This design was run with modified .lib files in place of the original ASAP7 PDK's. Gate delays, capacitances and power were changed (see the excerpt below), so these are not the results of the original ASAP7. The PDK's .lef, .gds and wire RC files are unchanged.

### src/rtl/intrusion_event_uart_tx.sv
// intrusion_event_uart_tx
//   Watches the intrusion detector's status/zone LEDs and turns every change
//   of {alarm level, zone pattern} into a one-byte event. Events are queued
//   in a small FIFO and sent as UART frames.
//     event byte = {level[1:0], seq[1:0], zone[3:0]}
//     level      = tamper ? 3 : high_alert ? 2 : alert ? 1 : 0
//   Build option: define PARITY_EN to send 8E1 frames instead of 8N1.
// Ports:
//   clk, rst_n       clock, asynchronous active-low reset
//   safe_led         detector SAFE status (informational, not encoded)
//   alert_led        detector ALERT status
//   high_alert_led   detector HIGH ALERT status
//   tamper_led       detector TAMPER status
//   zone_led[3:0]    detector active zones
//   uart_tx          serial event stream, idles high
//   tx_busy          high while a frame is on the line
//   fifo_overflow    sticky, set when an event was dropped on a full FIFO
module intrusion_event_uart_tx #(
  parameter int CLKS_PER_BIT = 868,
  parameter int FIFO_DEPTH   = 8
) (
  input  logic       clk,
  input  logic       rst_n,
  input  logic       safe_led,
  input  logic       alert_led,
  input  logic       high_alert_led,
  input  logic       tamper_led,
  input  logic [3:0] zone_led,
  output logic       uart_tx,
  output logic       tx_busy,
  output logic       fifo_overflow
);

  localparam int AW = $clog2(FIFO_DEPTH);
  localparam int CW = (CLKS_PER_BIT > 2) ? $clog2(CLKS_PER_BIT) : 1;
  localparam logic [CW-1:0] CNT_MAX = CW'(CLKS_PER_BIT - 1);

  // ---------------------------------------------------------------------
  // Event detection
  // ---------------------------------------------------------------------
  logic [1:0] level;
  logic [5:0] cur, snap;
  logic [1:0] seq;
  logic [7:0] ev_byte;

  logic       unused_safe;
  assign unused_safe = safe_led;

  always_comb begin
    level = 2'd0;
    if (tamper_led)          level = 2'd3;
    else if (high_alert_led) level = 2'd2;
    else if (alert_led)      level = 2'd1;
  end

  assign cur     = {level, zone_led};
  assign ev_byte = {level, seq, zone_led};

  // ---------------------------------------------------------------------
  // FIFO: pointers carry one wrap bit so full and empty are distinguishable
  // ---------------------------------------------------------------------
  logic [7:0]  mem [FIFO_DEPTH];
  logic [AW:0] wr_ptr, rd_ptr;
  logic        full, empty, push;

  assign empty = (wr_ptr == rd_ptr);
  assign full  = (wr_ptr[AW] != rd_ptr[AW]) && (wr_ptr[AW-1:0] == rd_ptr[AW-1:0]);
  // full comes from registered pointers, so a same-cycle pop never frees a slot
  assign push  = (cur != snap) && !full;

  always_ff @(posedge clk or negedge rst_n) begin
    if (!rst_n) begin
      snap          <= '0;
      seq           <= '0;
      wr_ptr        <= '0;
      fifo_overflow <= 1'b0;
    end else if (cur != snap) begin
      // snapshot follows the inputs even on a drop so it is not re-detected
      snap <= cur;
      if (!full) begin
        wr_ptr <= wr_ptr + 1'b1;
        seq    <= seq + 2'd1;
      end else begin
        fifo_overflow <= 1'b1;
      end
    end
  end

  always_ff @(posedge clk) begin
    if (push) mem[wr_ptr[AW-1:0]] <= ev_byte;
  end

  // ---------------------------------------------------------------------
  // UART transmitter
  // ---------------------------------------------------------------------
`ifdef PARITY_EN
  typedef enum logic [2:0] {IDLE, START, DATA, PARITY, STOP} state_t;
`else
  typedef enum logic [1:0] {IDLE, START, DATA, STOP} state_t;
`endif

  state_t        state;
  logic [CW-1:0] cnt;
  logic [2:0]    bit_idx;
  logic [7:0]    shreg;
`ifdef PARITY_EN
  logic          par;
`endif

  always_ff @(posedge clk or negedge rst_n) begin
    if (!rst_n) begin
      state   <= IDLE;
      cnt     <= '0;
      bit_idx <= '0;
      shreg   <= '0;
      rd_ptr  <= '0;
      uart_tx <= 1'b1;
      tx_busy <= 1'b0;
`ifdef PARITY_EN
      par     <= 1'b0;
`endif
    end else begin
      case (state)
        IDLE: begin
          if (!empty) begin
            shreg   <= mem[rd_ptr[AW-1:0]];
`ifdef PARITY_EN
            par     <= ^mem[rd_ptr[AW-1:0]];
`endif
            rd_ptr  <= rd_ptr + 1'b1;
            cnt     <= '0;
            uart_tx <= 1'b0;
            tx_busy <= 1'b1;
            state   <= START;
          end
        end
        START: begin
          if (cnt == CNT_MAX) begin
            cnt     <= '0;
            bit_idx <= '0;
            uart_tx <= shreg[0];
            state   <= DATA;
          end else begin
            cnt <= cnt + 1'b1;
          end
        end
        DATA: begin
          if (cnt == CNT_MAX) begin
            cnt <= '0;
            if (bit_idx == 3'd7) begin
`ifdef PARITY_EN
              uart_tx <= par;
              state   <= PARITY;
`else
              uart_tx <= 1'b1;
              state   <= STOP;
`endif
            end else begin
              bit_idx <= bit_idx + 3'd1;
              shreg   <= {1'b0, shreg[7:1]};
              uart_tx <= shreg[1];
            end
          end else begin
            cnt <= cnt + 1'b1;
          end
        end
`ifdef PARITY_EN
        PARITY: begin
          if (cnt == CNT_MAX) begin
            cnt     <= '0;
            uart_tx <= 1'b1;
            state   <= STOP;
          end else begin
            cnt <= cnt + 1'b1;
          end
        end
`endif
        STOP: begin
          if (cnt == CNT_MAX) begin
            cnt     <= '0;
            tx_busy <= 1'b0;
            state   <= IDLE;
          end else begin
            cnt <= cnt + 1'b1;
          end
        end
        default: begin
          uart_tx <= 1'b1;
          tx_busy <= 1'b0;
          state   <= IDLE;
        end
      endcase
    end
  end

endmodule
### config.mk
export PLATFORM = asap7
export DESIGN_NAME = intrusion_event_uart_tx
export DESIGN_NICKNAME = d
export VERILOG_FILES = /design/src/rtl/intrusion_event_uart_tx.sv
export SDC_FILE = /design/constraint.sdc
export NUM_CORES = 1
export LEC_CHECK = 0
export ABC_AREA = 1
export BC_NLDM_LIB_FILES = /design/modified/asap7sc7p5t_AO_RVT_FF_nldm_211120.lib /design/modified/asap7sc7p5t_INVBUF_RVT_FF_nldm_220122.lib /design/modified/asap7sc7p5t_OA_RVT_FF_nldm_211120.lib /design/modified/asap7sc7p5t_SIMPLE_RVT_FF_nldm_211120.lib /design/modified/asap7sc7p5t_SEQ_RVT_FF_nldm_220123.lib
export BUFFER_PORTS_ARGS = -buffer_cell BUFx2_ASAP7_75t_R
export CAP_MARGIN = 20
export CORE_MARGIN = 1
export CORE_UTILIZATION = 55
export CORNER = BC
export CTS_BUF_LIST = BUFx8_ASAP7_75t_R BUFx16f_ASAP7_75t_R
export CTS_CLUSTER_DIAMETER = 15
export CTS_CLUSTER_SIZE = 25
export DETAILED_ROUTE_END_ITERATION = 7
export PLACE_DENSITY_LB_ADDON = 0.12
export SYNTH_ARGS = -nofsm -noshare
export SYNTH_HDL_FRONTEND = slang
export SYNTH_SLANG_ARGS = --single-unit
### constraint.sdc
# times in ps, capacitances in fF
create_clock -name clk -period 290 [get_ports clk]
set_clock_uncertainty 15 [all_clocks]
set_input_delay 29 -clock clk [delete_from_list [all_inputs] [get_ports clk]]
set_output_delay 29 -clock clk [all_outputs]
set_load 5 [all_outputs]
### asap7_excerpts/config.mk
# From asap7/config.mk (excerpt)
# The design's config.mk overrides what is set with ?=.
export DONT_USE_CELLS          = *x1p*_ASAP7* *xp*_ASAP7*
export DONT_USE_CELLS          += SDF* ICG*
export IO_PLACER_H             ?= M4
export IO_PLACER_V             ?= M5
export MIN_ROUTING_LAYER       ?= M2
export MIN_CLK_ROUTING_LAYER   ?= M4
export MAX_ROUTING_LAYER       ?= M7
### asap7_excerpts/tech.lef
# From asap7/lef/asap7_tech_1x_201209.lef (excerpt)
LAYER M2
  TYPE ROUTING ;
  DIRECTION HORIZONTAL ;
  WIDTH 0.018 ;
  PITCH 0.045 0.036 ;
END M2
LAYER M3
  TYPE ROUTING ;
  DIRECTION VERTICAL ;
  PITCH 0.036 ;
  WIDTH 0.018 ;
END M3
LAYER M4
  TYPE ROUTING ;
  DIRECTION HORIZONTAL ;
  PITCH 0.048 ;
  WIDTH 0.024 ;
END M4
LAYER M5
  TYPE ROUTING ;
  DIRECTION VERTICAL ;
  PITCH 0.048 ;
  WIDTH 0.024 ;
END M5
LAYER M6
  TYPE ROUTING ;
  DIRECTION HORIZONTAL ;
  PITCH 0.064 ;
  WIDTH 0.032 ;
END M6
LAYER M7
  TYPE ROUTING ;
  DIRECTION VERTICAL ;
  PITCH 0.064 ;
  WIDTH 0.032 ;
  TYPE ROUTING ;
  DIRECTION VERTICAL ;
END M7
# From asap7/lef/asap7sc7p5t_28_R_1x_220121a.lef (excerpt)
SITE asap7sc7p5t
  CLASS CORE ;
  SIZE 0.054 BY 0.270 ;
END asap7sc7p5t
### asap7_excerpts/setRC.tcl
# From asap7/setRC.tcl (excerpt)
# kohm/um and fF/um, for estimates until the routed wires are extracted.
set_layer_rc -layer M2 -resistance 4.62311E-02 -capacitance 1.84542E-01
set_layer_rc -layer M3 -resistance 3.63251E-02 -capacitance 1.53955E-01
set_layer_rc -layer M4 -resistance 2.03083E-02 -capacitance 1.89434E-01
set_layer_rc -layer M5 -resistance 1.93005E-02 -capacitance 1.71593E-01
set_layer_rc -layer M6 -resistance 1.18619E-02 -capacitance 1.76146E-01
set_layer_rc -layer M7 -resistance 1.25311E-02 -capacitance 1.47030E-01
set_wire_rc -signal -resistance 3.23151E-02 -capacitance 1.73323E-01
set_wire_rc -clock -resistance 5.13971E-02 -capacitance 1.44549E-01
### asap7_excerpts/modified/cells.lib
/* modified .lib (not the original values) */
/* Excerpt of the modified library that the flow read. It holds, for a selection of cell families,
   the type with the most instances after synthesis of run 1. It also covers part of the worst setup
   path after synthesis of run 1. Some of that path's arcs have their delay table, with only the
   index points near the path's slews and loads. Of an arc's conditions, only those that set its
   delay on the path are kept. Further tables are examples, with their first few index points only.
   Units and nominal conditions, the same in each file, are given once. Everything else is left out.
   */
/* /design/modified/asap7sc7p5t_AO_RVT_FF_nldm_211120.lib (modified) */
library (asap7sc7p5t_AO_RVT_FF_nldm_211120) {
  delay_model : table_lookup;
  capacitive_load_unit (1,ff);
  leakage_power_unit : "1pW";
  time_unit : "1ps";
  voltage_unit : "1V";
  nom_voltage : 0.77;
  lu_table_template (delay_template_7x7_x1) {
    variable_1 : input_net_transition;
    variable_2 : total_output_net_capacitance;
  }
  power_lut_template (power_template_7x7_x1) {
    variable_1 : input_transition_time;
    variable_2 : total_output_net_capacitance;
  }
  cell (AOI21x1_ASAP7_75t_R) {
    area : 0.11664;
    leakage_power () {
      value : 143.003;
    }
    pin (Y) {
      direction : output;
      function : "(!A1 * !B) + (!A2 * !B)";
      timing () {
        related_pin : "A1";
        timing_sense : negative_unate;
        timing_type : combinational;
        cell_fall (delay_template_7x7_x1) {
          index_1 ("20, 40");
          index_2 ("2.88, 5.76, 11.52");
          values ( \
            "11.3555, 15.7633, 24.3602", \
            "14.4863, 20.0862, 29.0521" \
          );
        }
      }
      internal_power () {
        related_pin : "B";
        when : "(!A1 * !A2)";
        rise_power (power_template_7x7_x1) {
          index_1 ("5, 10, 20");
          index_2 ("0.36, 0.72");
          values ( \
            "0.30856, 0.313103", \
            "0.303367, 0.305888", \
            "0.3074, 0.308302" \
          );
        }
      }
    }
    pin (A1) {
      direction : input;
      capacitance : 1.64892;
    }
    pin (A2) {
      direction : input;
      capacitance : 1.44939;
    }
    pin (B) {
      direction : input;
      capacitance : 1.65135;
    }
  }
}
/* /design/modified/asap7sc7p5t_INVBUF_RVT_FF_nldm_220122.lib (modified) */
library (asap7sc7p5t_INVBUF_RVT_FF_nldm_211120) {
  lu_table_template (delay_template_7x7_x1) {
    variable_1 : input_net_transition;
    variable_2 : total_output_net_capacitance;
  }
  cell (BUFx2_ASAP7_75t_R) {
    area : 0.0729;
    leakage_power () {
      value : 101.765;
    }
    pin (Y) {
      direction : output;
      function : "A";
      timing () {
        related_pin : "A";
        timing_sense : positive_unate;
        timing_type : combinational;
        cell_rise (delay_template_7x7_x1) {
          index_1 ("5, 10");
          index_2 ("1.44, 2.88");
          values ( \
            "9.36809, 11.0564", \
            "10.4938, 12.1778" \
          );
        }
      }
    }
    pin (A) {
      direction : input;
      capacitance : 0.709762;
    }
  }
  cell (INVx1_ASAP7_75t_R) {
    area : 0.04374;
    leakage_power () {
      value : 56.426;
    }
    pin (Y) {
      direction : output;
      function : "!A";
    }
    pin (A) {
      direction : input;
      capacitance : 0.950365;
    }
  }
  cell (INVx3_ASAP7_75t_R) {
    area : 0.0729;
    pin (Y) {
      direction : output;
      function : "!A";
      timing () {
        related_pin : "A";
        timing_sense : negative_unate;
        timing_type : combinational;
        cell_rise (delay_template_7x7_x1) {
          index_1 ("20, 40");
          index_2 ("2.88, 5.76, 11.52");
          values ( \
            "10.986, 15.1089, 21.5041", \
            "14.6868, 20.2347, 28.6338" \
          );
        }
      }
    }
    pin (A) {
      direction : input;
      capacitance : 2.72364;
    }
  }
}
/* /design/modified/asap7sc7p5t_OA_RVT_FF_nldm_211120.lib (modified) */
library (asap7sc7p5t_OA_RVT_FF_nldm_211120) {
  lu_table_template (delay_template_7x7_x1) {
    variable_1 : input_net_transition;
    variable_2 : total_output_net_capacitance;
  }
  cell (OAI21x1_ASAP7_75t_R) {
    area : 0.11664;
    leakage_power () {
      value : 122.71;
    }
    pin (Y) {
      direction : output;
      function : "(!A1 * !A2) + (!B)";
      timing () {
        related_pin : "A2";
        timing_sense : negative_unate;
        timing_type : combinational;
        cell_rise (delay_template_7x7_x1) {
          index_1 ("10, 20, 40");
          index_2 ("2.88, 5.76, 11.52");
          values ( \
            "14.4116, 21.754, 36.3768", \
            "16.8088, 24.1873, 38.8103", \
            "20.5735, 28.794, 43.4584" \
          );
        }
      }
    }
    pin (A1) {
      direction : input;
      capacitance : 1.33835;
    }
    pin (A2) {
      direction : input;
      capacitance : 1.16523;
    }
    pin (B) {
      direction : input;
      capacitance : 1.4892;
    }
  }
}
/* /design/modified/asap7sc7p5t_SIMPLE_RVT_FF_nldm_211120.lib (modified) */
library (asap7sc7p5t_SIMPLE_RVT_FF_nldm_250407) {
  lu_table_template (delay_template_7x7) {
    variable_1 : input_net_transition;
    variable_2 : total_output_net_capacitance;
  }
  power_lut_template (power_template_7x7) {
    variable_1 : input_transition_time;
    variable_2 : total_output_net_capacitance;
  }
  cell (AND2x2_ASAP7_75t_R) {
    area : 0.08748;
    cell_leakage_power : 103.27;
    leakage_power () {
      value : 103.27;
    }
    pin (Y) {
      direction : output;
      function : "(A * B)";
      timing () {
        related_pin : "A";
        timing_sense : positive_unate;
        timing_type : combinational;
        cell_rise (delay_template_7x7) {
          index_1 ("5, 10, 20");
          index_2 ("1.44, 2.88");
          values ( \
            "11.8744, 13.9077", \
            "12.667, 14.6983", \
            "14.0815, 16.1236" \
          );
        }
      }
    }
    pin (A) {
      direction : input;
      capacitance : 0.701253;
    }
    pin (B) {
      direction : input;
      capacitance : 0.715494;
    }
  }
  cell (NAND2x1_ASAP7_75t_R) {
    area : 0.08748;
    cell_leakage_power : 148.967;
    leakage_power () {
      value : 148.967;
    }
    pin (Y) {
      direction : output;
      function : "(!A) + (!B)";
      timing () {
        related_pin : "A";
        timing_sense : negative_unate;
        timing_type : combinational;
        cell_rise (delay_template_7x7) {
          index_1 ("5, 10");
          index_2 ("0.72, 1.44, 2.88");
          values ( \
            "6.04885, 7.61062, 10.6465", \
            "7.3273, 8.8984, 11.9549" \
          );
        }
      }
    }
    pin (A) {
      direction : input;
      capacitance : 1.21925;
    }
    pin (B) {
      direction : input;
      capacitance : 1.22102;
    }
  }
  cell (NOR2x1_ASAP7_75t_R) {
    area : 0.08748;
    cell_leakage_power : 53.6713;
    leakage_power () {
      value : 53.6713;
    }
    pin (Y) {
      direction : output;
      function : "(!A * !B)";
      timing () {
        related_pin : "A";
        timing_sense : negative_unate;
        timing_type : combinational;
        cell_fall (delay_template_7x7) {
          index_1 ("40, 80, 160");
          index_2 ("0.72, 1.44, 2.88");
          values ( \
            "8.87142, 10.7953, 13.9818", \
            "11.5596, 14.0312, 18.2383", \
            "15.2561, 18.4497, 23.9049" \
          );
        }
      }
      internal_power () {
        related_pin : "B";
        rise_power (power_template_7x7) {
          index_1 ("5, 10, 20");
          index_2 ("0.72, 1.44, 2.88");
          values ( \
            "0.460394, 0.471034, 0.479591", \
            "0.448564, 0.457388, 0.469016", \
            "0.446474, 0.450951, 0.458367" \
          );
        }
      }
    }
    pin (A) {
      direction : input;
      capacitance : 1.31822;
    }
    pin (B) {
      direction : input;
      capacitance : 1.33607;
    }
  }
  cell (OR2x2_ASAP7_75t_R) {
    area : 0.08748;
    cell_leakage_power : 162.334;
    leakage_power () {
      value : 162.334;
    }
    pin (Y) {
      direction : output;
      function : "(A) + (B)";
      timing () {
        related_pin : "A";
        timing_sense : positive_unate;
        timing_type : combinational;
        cell_rise (delay_template_7x7) {
          index_1 ("5, 10");
          index_2 ("1.44, 2.88");
          values ( \
            "11.8555, 13.8104", \
            "13.1509, 15.1007" \
          );
        }
      }
    }
    pin (A) {
      direction : input;
      capacitance : 0.585601;
    }
    pin (B) {
      direction : input;
      capacitance : 0.583483;
    }
  }
  cell (TIEHIx1_ASAP7_75t_R) {
    area : 0.04374;
    cell_leakage_power : 1.31457;
    leakage_power () {
      value : 1.31457;
    }
    pin (H) {
      direction : output;
      function : "1";
    }
  }
  cell (XOR2x1_ASAP7_75t_R) {
    area : 0.17496;
    pin (Y) {
      direction : output;
      function : "(A * !B) + (!A * B)";
      timing () {
        related_pin : "B";
        timing_sense : positive_unate;
        timing_type : combinational;
        when : "!A";
        cell_fall (delay_template_7x7) {
          index_1 ("10, 20, 40");
          index_2 ("2.88, 5.76");
          values ( \
            "26.0362, 31.004", \
            "29.7939, 34.794", \
            "35.8571, 40.9536" \
          );
        }
      }
    }
    pin (A) {
      direction : input;
      capacitance : 2.09155;
    }
    pin (B) {
      direction : input;
      capacitance : 2.08721;
    }
  }
  cell (XOR2x2_ASAP7_75t_R) {
    area : 0.16038;
    cell_leakage_power : 197.15;
    leakage_power () {
      value : 197.15;
    }
    pin (Y) {
      direction : output;
      function : "(A * !B) + (!A * B)";
    }
    pin (A) {
      direction : input;
      capacitance : 1.22487;
    }
    pin (B) {
      direction : input;
      capacitance : 1.33054;
    }
  }
}
/* /design/modified/asap7sc7p5t_SEQ_RVT_FF_nldm_220123.lib (modified) */
library (asap7sc7p5t_SEQ_RVT_FF_nldm_220123) {
  lu_table_template (delay_template_7x7) {
    variable_1 : input_net_transition;
    variable_2 : total_output_net_capacitance;
  }
  power_lut_template (passive_power_template_7x1) {
    variable_1 : input_transition_time;
  }
  cell (DFFASRHQNx1_ASAP7_75t_R) {
    area : 0.37908;
    pin (QN) {
      direction : output;
      function : "IQN";
      timing () {
        related_pin : "CLK";
        timing_sense : non_unate;
        timing_type : rising_edge;
        cell_fall (delay_template_7x7) {
          index_1 ("5, 10");
          index_2 ("2.88, 5.76");
          values ( \
            "32.2621, 38.909", \
            "33.3232, 39.9682" \
          );
        }
      }
    }
    pin (CLK) {
      direction : input;
      capacitance : 0.56353;
    }
    pin (D) {
      direction : input;
      capacitance : 0.69824;
    }
    pin (RESETN) {
      direction : input;
      capacitance : 0.899258;
    }
    pin (SETN) {
      direction : input;
      capacitance : 1.3042;
    }
    ff (IQN,IQNN) {
      clear : "!SETN";
      clocked_on : "CLK";
      next_state : "!D";
      preset : "!RESETN";
    }
  }
  cell (DFFHQNx1_ASAP7_75t_R) {
    area : 0.2916;
    leakage_power () {
      value : 351.126;
    }
    pin (QN) {
      direction : output;
      function : "IQN";
    }
    pin (CLK) {
      direction : input;
      capacitance : 0.584651;
      internal_power () {
        when : "(!D * !QN)";
        fall_power (passive_power_template_7x1) {
          index_1 ("5, 10");
          values ( \
            "0.510957, 0.506832" \
          );
        }
      }
    }
    pin (D) {
      direction : input;
      capacitance : 0.695912;
    }
    ff (IQN,IQNN) {
      clocked_on : "CLK";
      next_state : "!D";
    }
  }
}
# results with the modified .lib
=== Yosys cells after proc, flatten, opt, wreduce, memory -nomap -nowiden ===
Memory sizes are Yosys's and may differ from the RTL's.
Cells that the tools add are included.

* Register bits after elaboration: 42
* Latch bits: 0
* Bits in writable memories: 64
* Memory bits (read-only): 0
* Bits of input ports: 10
* Output and inout port bits: 3
* Word-level logic and storage cells: 81
* Memories kept: 1

{| class="wikitable"
|+ Memory list
! memory !! words !! width !! rd ports !! clocked after memory_dff !! wr ports !! RTL line !! text
|-
| mem || 8 || 8 || 1 || 0 || 1 || 62 || <nowiki>logic [7:0] mem [FIFO_DEPTH];</nowiki>
|}

* Add/sub/neg operators: 5
* Multipliers: 0
* Divide/modulo/power cells: 0
* Order comparisons: 0
* Equality and inequality tests: 15
* Shift-type cells: 0
* Mux-type cells: 30
* Bitwise logic cells: 2
* Reductions and logical operators: 17

{| class="wikitable"
|+ Operator list
! kind !! number
|-
| 2-to-1 mux 8 bit || 3
|-
| 2-to-1 mux 10 bit || 2
|-
| one-hot mux 10 bit (2 select lines) || 1
|-
| one-hot mux 8 bit (2 select lines) || 1
|-
| 2-to-1 mux 2 bit || 7
|-
| != test 2 bit (second input constant) || 6
|-
| AND reduction 4 bit || 3
|-
| adder 10 x 1 -> 10 bit (second input constant) || 1
|-
| == test 10 bit (second input constant) || 1
|-
| 2-to-1 mux 1 bit || 9
|-
| 2-to-1 mux 3 bit || 3
|-
| adder 4 x 1 -> 4 bit (second input constant) || 2
|-
| one-hot mux 2 bit (4 select lines) || 1
|-
| != test 6 bit || 1
|-
| one-hot mux 3 bit (2 select lines) || 1
|-
| AND reduction 2 bit || 3
|-
| nonzero test 2 bit || 3
|-
| AND reduction 5 bit || 1
|-
| == test 2 bit (second input constant) || 2
|-
| == test 4 bit || 1
|-
| adder 3 x 1 -> 3 bit (second input constant) || 1
|-
| == test 3 bit || 1
|-
| == test 3 bit (second input constant) || 1
|-
| one-hot mux 1 bit (3 select lines) || 1
|-
| 11 further kinds || 13
|}

=== Longest topological paths before layout ===
Gate-level depths: netlist of run 1.

* Word-level depth: 7
* Gate-level depth with buffers: 11
* Mapped depth without buffers: 10

=== Worst setup path before layout of run 1 ===
No wires, ideal clock.

* Path type: reg-to-reg
* From: register rd_ptr[3]
* To: register shreg[1]
* Arrival: 168.2 ps
* Data required time: 264.9 ps
* Path slack: 96.7 ps
* Stages on the path, launching flop included: 7
* Clock period less this slack: 193.3 ps
* Cell sequence: DFFASRHQNx1 XOR2x1 INVx3 AOI21x1 OAI21x1 NOR2x1 NOR2x1

* Longest elaborated chain between the ends: 3

{| class="wikitable"
|+ RTL lines
! what !! RTL line !! text
|-
| from (decl) || 63 || <nowiki>logic [AW:0] wr_ptr, rd_ptr;</nowiki>
|-
| from (signal assigned) || 130 || <nowiki>rd_ptr <= rd_ptr + 1'b1;</nowiki>
|-
| == test 4 bit || 66 || <nowiki>assign empty = (wr_ptr == rd_ptr);</nowiki>
|-
| != test 2 bit (no line) || - ||
|-
| AND reduction 4 bit (no line) || - ||
|-
| to (signal assigned) || 126 || <nowiki>shreg <= mem[rd_ptr[AW-1:0]];</nowiki>
|-
| to (signal assigned) || 160 || <nowiki>shreg <= {1'b0, shreg[7:1]};</nowiki>
|-
| to (decl) || 105 || <nowiki>logic [7:0] shreg;</nowiki>
|}

Every way passes these cells.
A chain may end at the register's enable or synchronous reset.

=== Worst setup path in the final report of run 1 ===
* From: register wr_ptr[0]
* To: memory mem[3][1]

* Longest elaborated chain between the ends: 6

{| class="wikitable"
|+ RTL lines
! what !! RTL line !! text
|-
| from (decl) || 63 ||
|-
| from (signal assigned) || 81 || <nowiki>wr_ptr <= wr_ptr + 1'b1;</nowiki>
|-
| == test 3 bit || 67 || <nowiki>assign full = (wr_ptr[AW] != rd_ptr[AW]) && (wr_ptr[AW-1:0] == rd_ptr[AW-1:0]);</nowiki>
|-
| logical AND 1 bit || 67 ||
|-
| logical NOT 1 bit || - ||
|-
| logical AND 1 bit || 69 || <nowiki>assign push = (cur != snap) && !full;</nowiki>
|-
| 2-to-1 mux 1 bit || 90 || <nowiki>if (push) mem[wr_ptr[AW-1:0]] <= ev_byte;</nowiki>
|-
| 2-to-1 mux 1 bit (implied by the code) || 90 ||
|-
| to (decl) || 62 ||
|}

Several ways; a longest one is shown, not always the timed one.

=== Use of the excerpt's cells after synthesis of run 1 ===
{| class="wikitable"
|+ Cells by type
! cell !! number !! area (sq um)
|-
| NOR2x1 || 183 || 16.009
|-
| INVx1 || 114 || 4.986
|-
| AOI21x1 || 78 || 9.098
|-
| DFFHQNx1 || 64 || 18.662
|-
| DFFASRHQNx1 || 42 || 15.921
|-
| NAND2x1 || 42 || 3.674
|-
| AND2x2 || 37 || 3.237
|-
| BUFx2 || 22 || 1.604
|-
| OAI21x1 || 16 || 1.866
|-
| XOR2x2 || 4 || 0.642
|-
| OR2x2 || 2 || 0.175
|-
| XOR2x1 || 1 || 0.175
|-
| INVx3 || 1 || 0.073
|-
| TIEHIx1 || 1 || 0.044
|-
| other types (21) || 165 || 21.695
|-
| all cells || 772 || 97.861
|}

=== Slew, load and delay along the worst setup path after synthesis of run 1 ===
No wires, ideal clock.

* Path type: reg-to-reg
* Launch clock arrival: 0.0 ps

{| class="wikitable"
|+ Arc by arc
! cell !! timing arc !! edges !! input transition (ps) !! fanout !! load capacitance (fF) !! arc delay (ps)
|-
| DFFASRHQNx1 || CLK -> QN || rise -> fall || 0.0 || 3 || 4.65 || 35.3
|-
| XOR2x1 || B -> Y || fall -> fall || 24.3 || 2 || 5.02 || 34.8
|-
| INVx3 || A -> Y || fall -> rise || 36.9 || 3 || 4.41 || 16.9
|-
| AOI21x1 || A1 -> Y || rise -> fall || 20.6 || 10 || 10.77 || 23.4
|-
| OAI21x1 || A2 -> Y || fall -> rise || 39.8 || 8 || 10.20 || 40.0
|-
| NOR2x1 || A -> Y || rise -> fall || 66.1 || 1 || 1.33 || 12.6
|-
| NOR2x1 || B -> Y || fall -> rise || 14.3 || 1 || 0.70 || 5.1
|}

* Arrival: 168.2 ps
* Data required time: 264.9 ps
* Path slack: 96.7 ps

# results with the modified .lib
==> results of run 1 <==
sequential cells by signal, summed over array words and instances (netlist names):
name           flops
snap               6
uart_tx            1
cnt               10
rd_ptr             4
wr_ptr             4
bit_idx            3
state              2
fifo_overflow      1
mem               64
shreg              8
tx_busy            1
seq                2
cell usage in the layout, fill, tap and decap left out:
cell type	Yosys	routed
INVx2	2	4
XNOR2x2	1	1
OR4x1	1	1
BUFx8	0	10
NOR2x2	1	1
AND2x2	37	37
AO221x1	1	1
NAND2x2	3	4
NOR3x1	79	79
NAND3x1	1	1
AOI22x1	1	1
AO22x1	2	2
INVx4	1	1
OAI22x1	1	1
INVx1	114	117
DFFHQNx1	64	64
OA21x2	2	2
NAND2x1	42	41
BUFx3	9	20
AO31x2	2	2
TIEHIx1	1	42
BUFx6f	2	2
BUFx2	22	15
DFFASRHQNx1	42	42
AO21x1	31	31
AOI211x1	2	2
INVx3	1	2
NOR2x1	183	183
OR2x2	2	2
AND3x1	13	13
OAI21x1	16	16
XOR2x1	1	1
AOI21x1	78	78
XOR2x2	4	4
power breakdown:
group          leakage, nW  switching (mW)  internal [mW]  total (mW)
registers             32.3           0.176          0.611       0.788
logic                 53.9           0.867          0.397        1.26
clock network         2.06           0.211          0.196       0.407
cell families (layout without fill, tap and decap cells):
| family | after synthesis | after routing |
|---|---|---|
| compound gates | 136 | 136 |
| xor+xnor | 6 | 6 |
| buf+inv | 161 | 171 |
| other cells | 1 | 42 |
| flops | 106 | 106 |
| simple gates | 362 | 362 |
worst reg2reg max path, stage by stage, from the launching register on:
cell and delay [ps]:
DFFASRHQNx1 48, AND2x2 22, NOR2x1 6, NOR3x1 16
NAND2x2 21, INVx4 18, NOR2x2 13, BUFx3 35
AOI21x1 24, NOR2x1 6
stage by stage:
step	std cells	hold WS, ps	setup WS [ps]
2_1_floorplan	813	-3.80	96.7
3_3_place_gp	901	17.1	66.0
3_5_place_dp	901	17.9	62.6
4_1_cts	921	4.25	66.7
5_1_grt	921	3.69	55.5
6_report	921	4.36	60.6
metal layers:
layer	share of wire [%]	routed length, um
M2	40	688
M3	52	899
M4	5.7	98
M5	1.8	31
M6	0	0
M7	0	0
worst paths after layout:
kind / to / startpoint / cells after the start
setup / recovery: mem[3][1] / wr_ptr[0] / 9
hold / removal: snap[3] / zone_led[3] / 2
setup reg to reg: mem[3][1] / wr_ptr[0] / 9
hold reg to reg: seq[1] / seq[1] / 1
max in group asynchronous: uart_tx / rst_n / 1
min in group asynchronous: shreg[4] / rst_n / 1
cell type report:
type                    instances  area share, %
clock buffers                  10           1.68
clock inverters                 6          0.309
inverters                     118           5.06
multi-input cells             504           52.1
flip-flops and latches        106           33.3
well taps                      98           2.75
tie cells                      42           1.77
repair buffers                 37           3.02
==> results.json, run 1 <==
{
  "path_clk_slew_ps": 13,
  "wirelength_mm": 1.72,
  "worstSkewPairLatency_ps": 33,
  "busiest_layer": "M2",
  "path_buf_inv": 2,
  "yosys.area.top_type_share_pct": 19.1,
  "crit_arrival_ps": 241,
  "yosys.area.top_type": "DFFHQNx1",
  "clockBufferDepth": 2,
  "vias": 6006,
  "p_leak_nw": 88.3,
  "multi_input_area_um2": 54.2,
  "final_util_pct": 59.1,
  "stdcell_area_um2": 104,
  "grt.m3_usage_pct": 20.3,
  "dieHeight_um": 15.3,
  "status": "completed",
  "place.gp.congestion": 0.569,
  "synth-simple-area-share_pct": 38.6,
  "async_reset_ff_share_pct": 39.6,
  "grt_usage_pct": 9.55,
  "endpoint_kind": "flip-flop",
  "ys_warn_count": 1,
  "synth-compound-area-share_pct": 15.7,
  "drive_gt1_share_pct": 13.0,
  "drt_iter0_markers": 55,
  "finalCritPeriodShare_pct": 79.1,
  "io_buffer_count": 11,
  "grt_pass1_wl_mm": 2.81,
  "vdd_drop_max_v": 0.00615,
  "path_cells": "AND2x2 > NOR2x1 > NOR3x1 > NAND2x2 > INVx4 > NOR2x2 > BUFx3 > AOI21x1 > NOR2x1",
  "postCtsSetupBuffers": 0,
  "critPathTopFamily": "simple AND/OR/NAND/NOR gates",
  "globalRoutem4Util_pct": 1.40,
  "slowest_delay_ps": 48,
  "dpl.hpwl_mm": 1.23,
  "yosys_most_used_dff": "DFFHQNx1",
  "synth.cell_area_um2": 97.9,
  "critPathMaxFanout": 26,
  "ant_nets": 0,
  "critPathSlowestCell": "DFFASRHQNx1",
  "hold_violations": 0,
  "drv_cap": 0,
  "yosysUniqueCellTypes": 35,
  "fillers": 949,
  "start_util_pct": 55.7,
  "hold_class": "in2reg",
  "syn_to_final_growth_pct": 6.20,
  "gr-total-overflow": 0,
  "setup-tns-final_ps": 0,
  "cts_buffers": 9,
  "syn_inst": 772,
  "crit_path_frequent_cell": "NOR2x1",
  "final-setup-viol-count": 0,
  "cts_tree": "done",
  "die_w_um": 15.3,
  "cts_resized": 0,
  "synth_common_cells": "NOR2x1, INVx1, NOR3x1",
  "worst_pin_slew_ps": 127,
  "drc_errors": 0,
  "cts.sinks": 106,
  "rsz0062_at_grt": "no",
  "slew_viol_final": 0,
  "relSlewSlack_pct": 60.3,
  "crit_path_start_kind": "flip-flop",
  "postSynthAreaPerCell_um2": 0.127,
  "r2r_setup_slack_ps": 61,
  "final_nets": 828,
  "grt_pass1_vias": 5795,
  "die_area_um2": 235,
  "cp_data_required_time_ps": 302,
  "synth_adder_area_share_pct": 0,
  "total_power_mw": 2.46,
  "io_pins": 13,
  "seq_area_um2": 34.6,
  "diodes": 0,
  "fp-row-count": 49,
  "avgRoutedWirePerCell_um": 1.87,
  "routed_via_density": 6.52,
  "fmax_mhz": 4360,
  "ys_seq_area_share_pct": 35.3,
  "yosysMostFrequentCell": "NOR2x1",
  "fin_crit_ps": 229,
  "m2_usage_pct": 22.1,
  "ys_ff_latch": 106,
  "synth_area_leaders": "DFFHQNx1, NOR2x1, DFFASRHQNx1, NOR3x1, AOI21x1",
  "path_class": "reg2reg",
  "root_buffer": "BUFx8",
  "postCtsHoldBufs": 4,
  "dr.pass1.iters": 4,
  "synth_comb_area_leader": "simple AND/OR/NAND/NOR gates",
  "core-area_um2": 176,
  "placed_area_um2": 102,
  "grt_max_degree": 43,
  "htreeDepth": 3,
  "synthXorXnorAreaFrac_pct": 0.998,
  "power_density_nw_per_um2": 23700
}
(Power assumes the default switching activity.)
==> run 2, diff against run 1 <==
clock period = 230 ps   (was 290 ps; I/O delays follow)
# results with the modified .lib
==> run 2 against run 1 <==
The flow now finishes with violations (hold timing); critical path depth unchanged; sequential share of layout area shrank 0.58 points; worst hold slack worse by 5.1 ps; routed wire length up 1.5%; critical endpoint is now seq[1]; largest power group unchanged; highest routed layer unchanged.
==> results.json, run 2 (same netlist as run 1, synthesis figures left out) <==
{
  "dpl.hpwl_mm": 1.29,
  "grt_usage_pct": 9.67,
  "gr-total-overflow": 0,
  "fin_crit_ps": 220,
  "cp-endpoint": "seq[1]",
  "final_util_pct": 60.2,
  "slew_viol_final": 0,
  "clockBufferDepth": 2,
  "vias": 6135,
  "syn_to_final_growth_pct": 8.07,
  "m3_length_um": 887,
  "cts_resized": 0,
  "grt_pass1_vias": 5900,
  "io_pins": 13,
  "final-setup-viol-count": 0,
  "r2r_setup_slack_ps": 10,
  "critPathMaxFanout": 27,
  "avgRoutedWirePerCell_um": 1.86,
  "startpoint": "rd_ptr[2]",
  "worst_pin_slew_ps": 122,
  "setup-tns-final_ps": 0,
  "ant_nets": 0,
  "p_leak_nw": 90.9,
  "layout_commonest_cell": "NOR2x1",
  "drt_iter0_markers": 120,
  "wl_m2_um": 704,
  "fmax_mhz": 4540,
  "worstSkewPairLatency_ps": 33,
  "core-area_um2": 176,
  "postCtsSetupBuffers": 0,
  "pre_cts_slack_ps": 21.4,
  "path_clk_slew_ps": 12,
  "rr_worst_depth": 9,
  "placed_area_um2": 103,
  "reg2reg_from": "rd_ptr[2]",
  "routed_via_density": 6.54,
  "hold_class": "in2async",
  "dieHeight_um": 15.3,
  "cp_data_required_time_ps": 237,
  "die_w_um": 15.3,
  "vdd_drop_max_v": 0.00842,
  "grt_pass1_wl_mm": 2.85,
  "status": "complete, but fails checks",
  "endpoint_kind": "flip-flop",
  "root_buffer": "BUFx8",
  "wirelength_mm": 1.74,
  "dp.cells": 917,
  "cts_tree": "done",
  "relSlewSlack_pct": 62.0,
  "r2r_end": "seq[1]",
  "die_area_um2": 235,
  "cts.sinks": 106,
  "finalCritPeriodShare_pct": 95.8,
  "dr.max_layer_used": "M5",
  "instances_no_fill": 938,
  "start_util_pct": 55.7,
  "cts_buffers": 9,
  "place.gp.congestion": 0.570,
  "largest_reg_flops": 64,
  "mostFrequentLayoutCells": "NOR2x1, INVx1, NOR3x1",
  "grt_max_degree": 43,
  "hold_violations": 3,
  "fp-row-count": 49,
  "io_buffer_count": 11,
  "fillers": 943,
  "stdcell_area_um2": 106,
  "dr.pass1.iters": 3,
  "path_class": "reg2reg",
  "dr_wl_m4_um": 128,
  "htreeDepth": 3,
  "drive_gt1_share_pct": 14.8,
  "violations": "hold timing",
  "rsz0062_at_grt": "no",
  "whs_ps": -0.746,
  "power_density_nw_per_um2": 29900,
  "drv_cap": 0,
  "final_nets": 845,
  "drc_errors": 0,
  "fin_ws_ps": 9.55,
  "diodes": 0,
  "crit_path_start_kind": "flip-flop",
  "crit_arrival_ps": 227
}
[run 2: cell types whose count changed in the layout (fill, tap and decap cells not counted), sizes merged]
cell / delta
BUF: +17
[run 2: what timing repair did]
item	CTS	global route
hold buffers	5	0
hold endpoints to repair	16	0
endpoints found under the setup margin	0	0
[run 2: area by class of cell]
cell class / instances / area (um2) / share of cell area, %
Clock buffer: 10 / 1.75 / 1.65
Multi-Input combinational cell: 504 / 54.2 / 51.2
Tap cell: 98 / 2.86 / 2.70
Tie cell: 42 / 1.84 / 1.74
Clock inverter: 6 / 0.335 / 0.317
Sequential cell: 106 / 34.6 / 32.7
Timing Repair Buffer: 54 / 4.96 / 4.69
Inverter: 118 / 5.26 / 4.98
[run 2: critical path, stage by stage (launching register included)]
cell and delay [ps]:
DFFASRHQNx1 45, AND2x2 19, NOR2x1 6, NOR3x1 15, NAND2x2 20, INVx4 15
NOR2x2 18, BUFx24 19, NAND2x1 10, OAI21x1 7
[run 2: worst min-delay path by stage]
stage / start / to / slack [ps] / depth (start not counted)
floorplan: rst_n / uart_tx / -10 / 0
global placement: cnt[9] / cnt[9] / 17 / 1
detailed placement: cnt[9] / cnt[9] / 17 / 1
CTS: zone_led[3] / mem[7][3] / 0.3 / 4
global route: zone_led[3] / mem[7][3] / 0.4 / 4
finish: rst_n / cnt[2] / -0.7 / 1
[run 2: where the power goes]
part / leakage [nW] / switching [mW] / internal [mW]
Combinational: 56.5 / 1.12 / 0.551
Sequential: 32.3 / 0.204 / 0.772
Clock: 2.09 / 0.265 / 0.248
Total: 90.9 / 1.59 / 1.57
[run 2: per-stage QoR]
stage               power, mW  hold slack (ps)
floorplan                2.48            -9.80
global placement         2.63             17.0
finish                   3.16           -0.746
global route             3.28            0.362
detailed placement       2.66             17.2
CTS                      3.18            0.266
[run 2: routing by layer]
| metal | vias up | GRT usage [%] |
|---|---|---|
| M7 | - | 0 |
| M6 | 0 | 0 |
| M5 | 0 | 1.81 |
| M4 | 28 | 1.79 |
| M3 | 253 | 20.1 |
| M2 | 3374 | 23.2 |
| M1 | 2480 | - |
==> run 3, diff against run 2 <==
CORE_MARGIN = 0.75   (was 1)
CTS_BUF_LIST = default   (was BUFx8_ASAP7_75t_R BUFx16f_ASAP7_75t_R)
# results with the modified .lib
==> run 3 against run 2 <==
The run still ends with hold timing unresolved; sequential cell count stayed put; via count increased by 1.0%; core utilization barely moved; global-route usage increased by 0.21 points; critical path depth stayed put; non-clock buffer count is 6 higher; power fell by 3.0%; first-iteration DRC count shrank 43%; cell area hardly changed.
==> results.json, run 3 (same netlist as run 1, synthesis figures left out) <==
{
  "status": "complete, but fails checks",
  "violations": "hold timing",
  "vdd_drop_max_v": 0.00905,
  "syn_to_final_growth_pct": 8.03,
  "power_density_nw_per_um2": 29000,
  "setup-tns-final_ps": 0,
  "postCtsSetupBuffers": 0,
  "path_class": "reg2reg",
  "grt_max_degree": 43,
  "slew_viol_final": 0,
  "p_leak_nw": 90.6,
  "cp_data_required_time_ps": 244,
  "stdcell_area_um2": 106,
  "final-setup-viol-count": 0,
  "avgRoutedWirePerCell_um": 1.83,
  "core-area_um2": 176,
  "routed_via_density": 6.57,
  "cts_buffers": 9,
  "fmax_mhz": 4490,
  "gr-total-overflow": 0,
  "worst_pin_slew_ps": 134,
  "hold_class": "in2async",
  "crit_arrival_ps": 236,
  "path_clk_slew_ps": 17,
  "vias": 6198,
  "diodes": 0,
  "placed_area_um2": 103,
  "io_pins": 13,
  "dr.pass1.iters": 4,
  "grt_usage_pct": 9.88,
  "root_buffer": "BUFx4",
  "htreeDepth": 3,
  "clockBufferDepth": 2,
  "critPathMaxFanout": 27,
  "fin_crit_ps": 223,
  "wirelength_mm": 1.73,
  "layout_commonest_cell": "NOR2x1",
  "die_w_um": 14.8,
  "hold_violations": 1,
  "cts.sinks": 106,
  "grt_pass1_wl_mm": 2.82,
  "io_buffer_count": 11,
  "endpoint_kind": "flip-flop",
  "dpl.hpwl_mm": 1.28,
  "dieHeight_um": 14.8,
  "start_util_pct": 55.7,
  "fp-row-count": 49,
  "ant_nets": 0,
  "worstSkewPairLatency_ps": 39,
  "place.gp.congestion": 0.567,
  "mostFrequentLayoutCells": "NOR2x1, INVx1, NOR3x1",
  "largest_reg_flops": 64,
  "total_power_mw": 3.07,
  "grt_pass1_vias": 5842,
  "rsz0062_at_grt": "no",
  "relSlewSlack_pct": 58.1,
  "drv_cap": 0,
  "die_area_um2": 220,
  "final_nets": 851,
  "drt_iter0_markers": 68,
  "finalCritPeriodShare_pct": 96.8,
  "whs_ps": -0.596,
  "cts_tree": "done",
  "drc_errors": 0,
  "crit_path_start_kind": "flip-flop",
  "drive_gt1_share_pct": 15.7
}
run 3: cell type report:
| cell class | instances | area, um2 |
|---|---|---|
| fillers | 931 | 70.0 |
| clock buffers | 12 | 1.28 |
| well taps | 98 | 2.86 |
| flip-flops and latches | 106 | 34.6 |
| inverters | 118 | 5.26 |
| tie cells | 42 | 1.84 |
| multi-input cells | 504 | 54.2 |
| clock inverters | 4 | 0.277 |
| repair buffers | 60 | 5.44 |
run 3: final timing paths:
check | startpoint | endpoint | slack, ps | depth (start not counted)
worst max register to register | rd_ptr[0] | seq[1] | 7 | 9
worst min-delay path | rst_n | cnt[5] | -0.6 | 2
worst min register to register | cnt[9] | cnt[9] | 18 | 1
max in group asynchronous | rst_n | uart_tx | 157 | 2
worst max-delay path | rd_ptr[0] | seq[1] | 7 | 9
min in group clk | zone_led[1] | snap[1] | 3 | 4
run 3: what timing repair did:
action / in CTS / in global routing
resized for setup: 0 / 0
endpoints found under the hold margin: 44 / 0
hold buffers: 12 / 0
run 3: stage by stage:
stage,util [%],cells,worst slack [ps]
floorplan,-,813,36.7
global placement,58.8,916,20.5
detailed placement,58.8,916,20.3
CTS,60.2,944,16.6
global route,60.2,944,2.09
finish,60.2,944,7.32
run 3: per-layer routing:
metal,track usage [%],wire (um),vias up
M6,0,0,0
M7,0,0,-
M1,-,-,2492
M3,20.2,854,249
M5,1.85,23,0
M2,23.8,716,3436
M4,2.11,134,21
run 3: power breakdown:
part / total [mW] / internal (mW) / switching [mW]
combinational: 1.67 / 0.550 / 1.12
sequential: 0.971 / 0.768 / 0.203
clock: 0.427 / 0.167 / 0.261
total: 3.07 / 1.48 / 1.58
run 3: critical path: stages, from the launching register on:
cell and delay, ps:
DFFASRHQNx1 44, AND2x2 18, NOR2x1 6, NOR3x1 16, NAND2x2 19, INVx4 15
NOR2x2 20, BUFx24 21, NAND2x1 10, OAI21x1 7
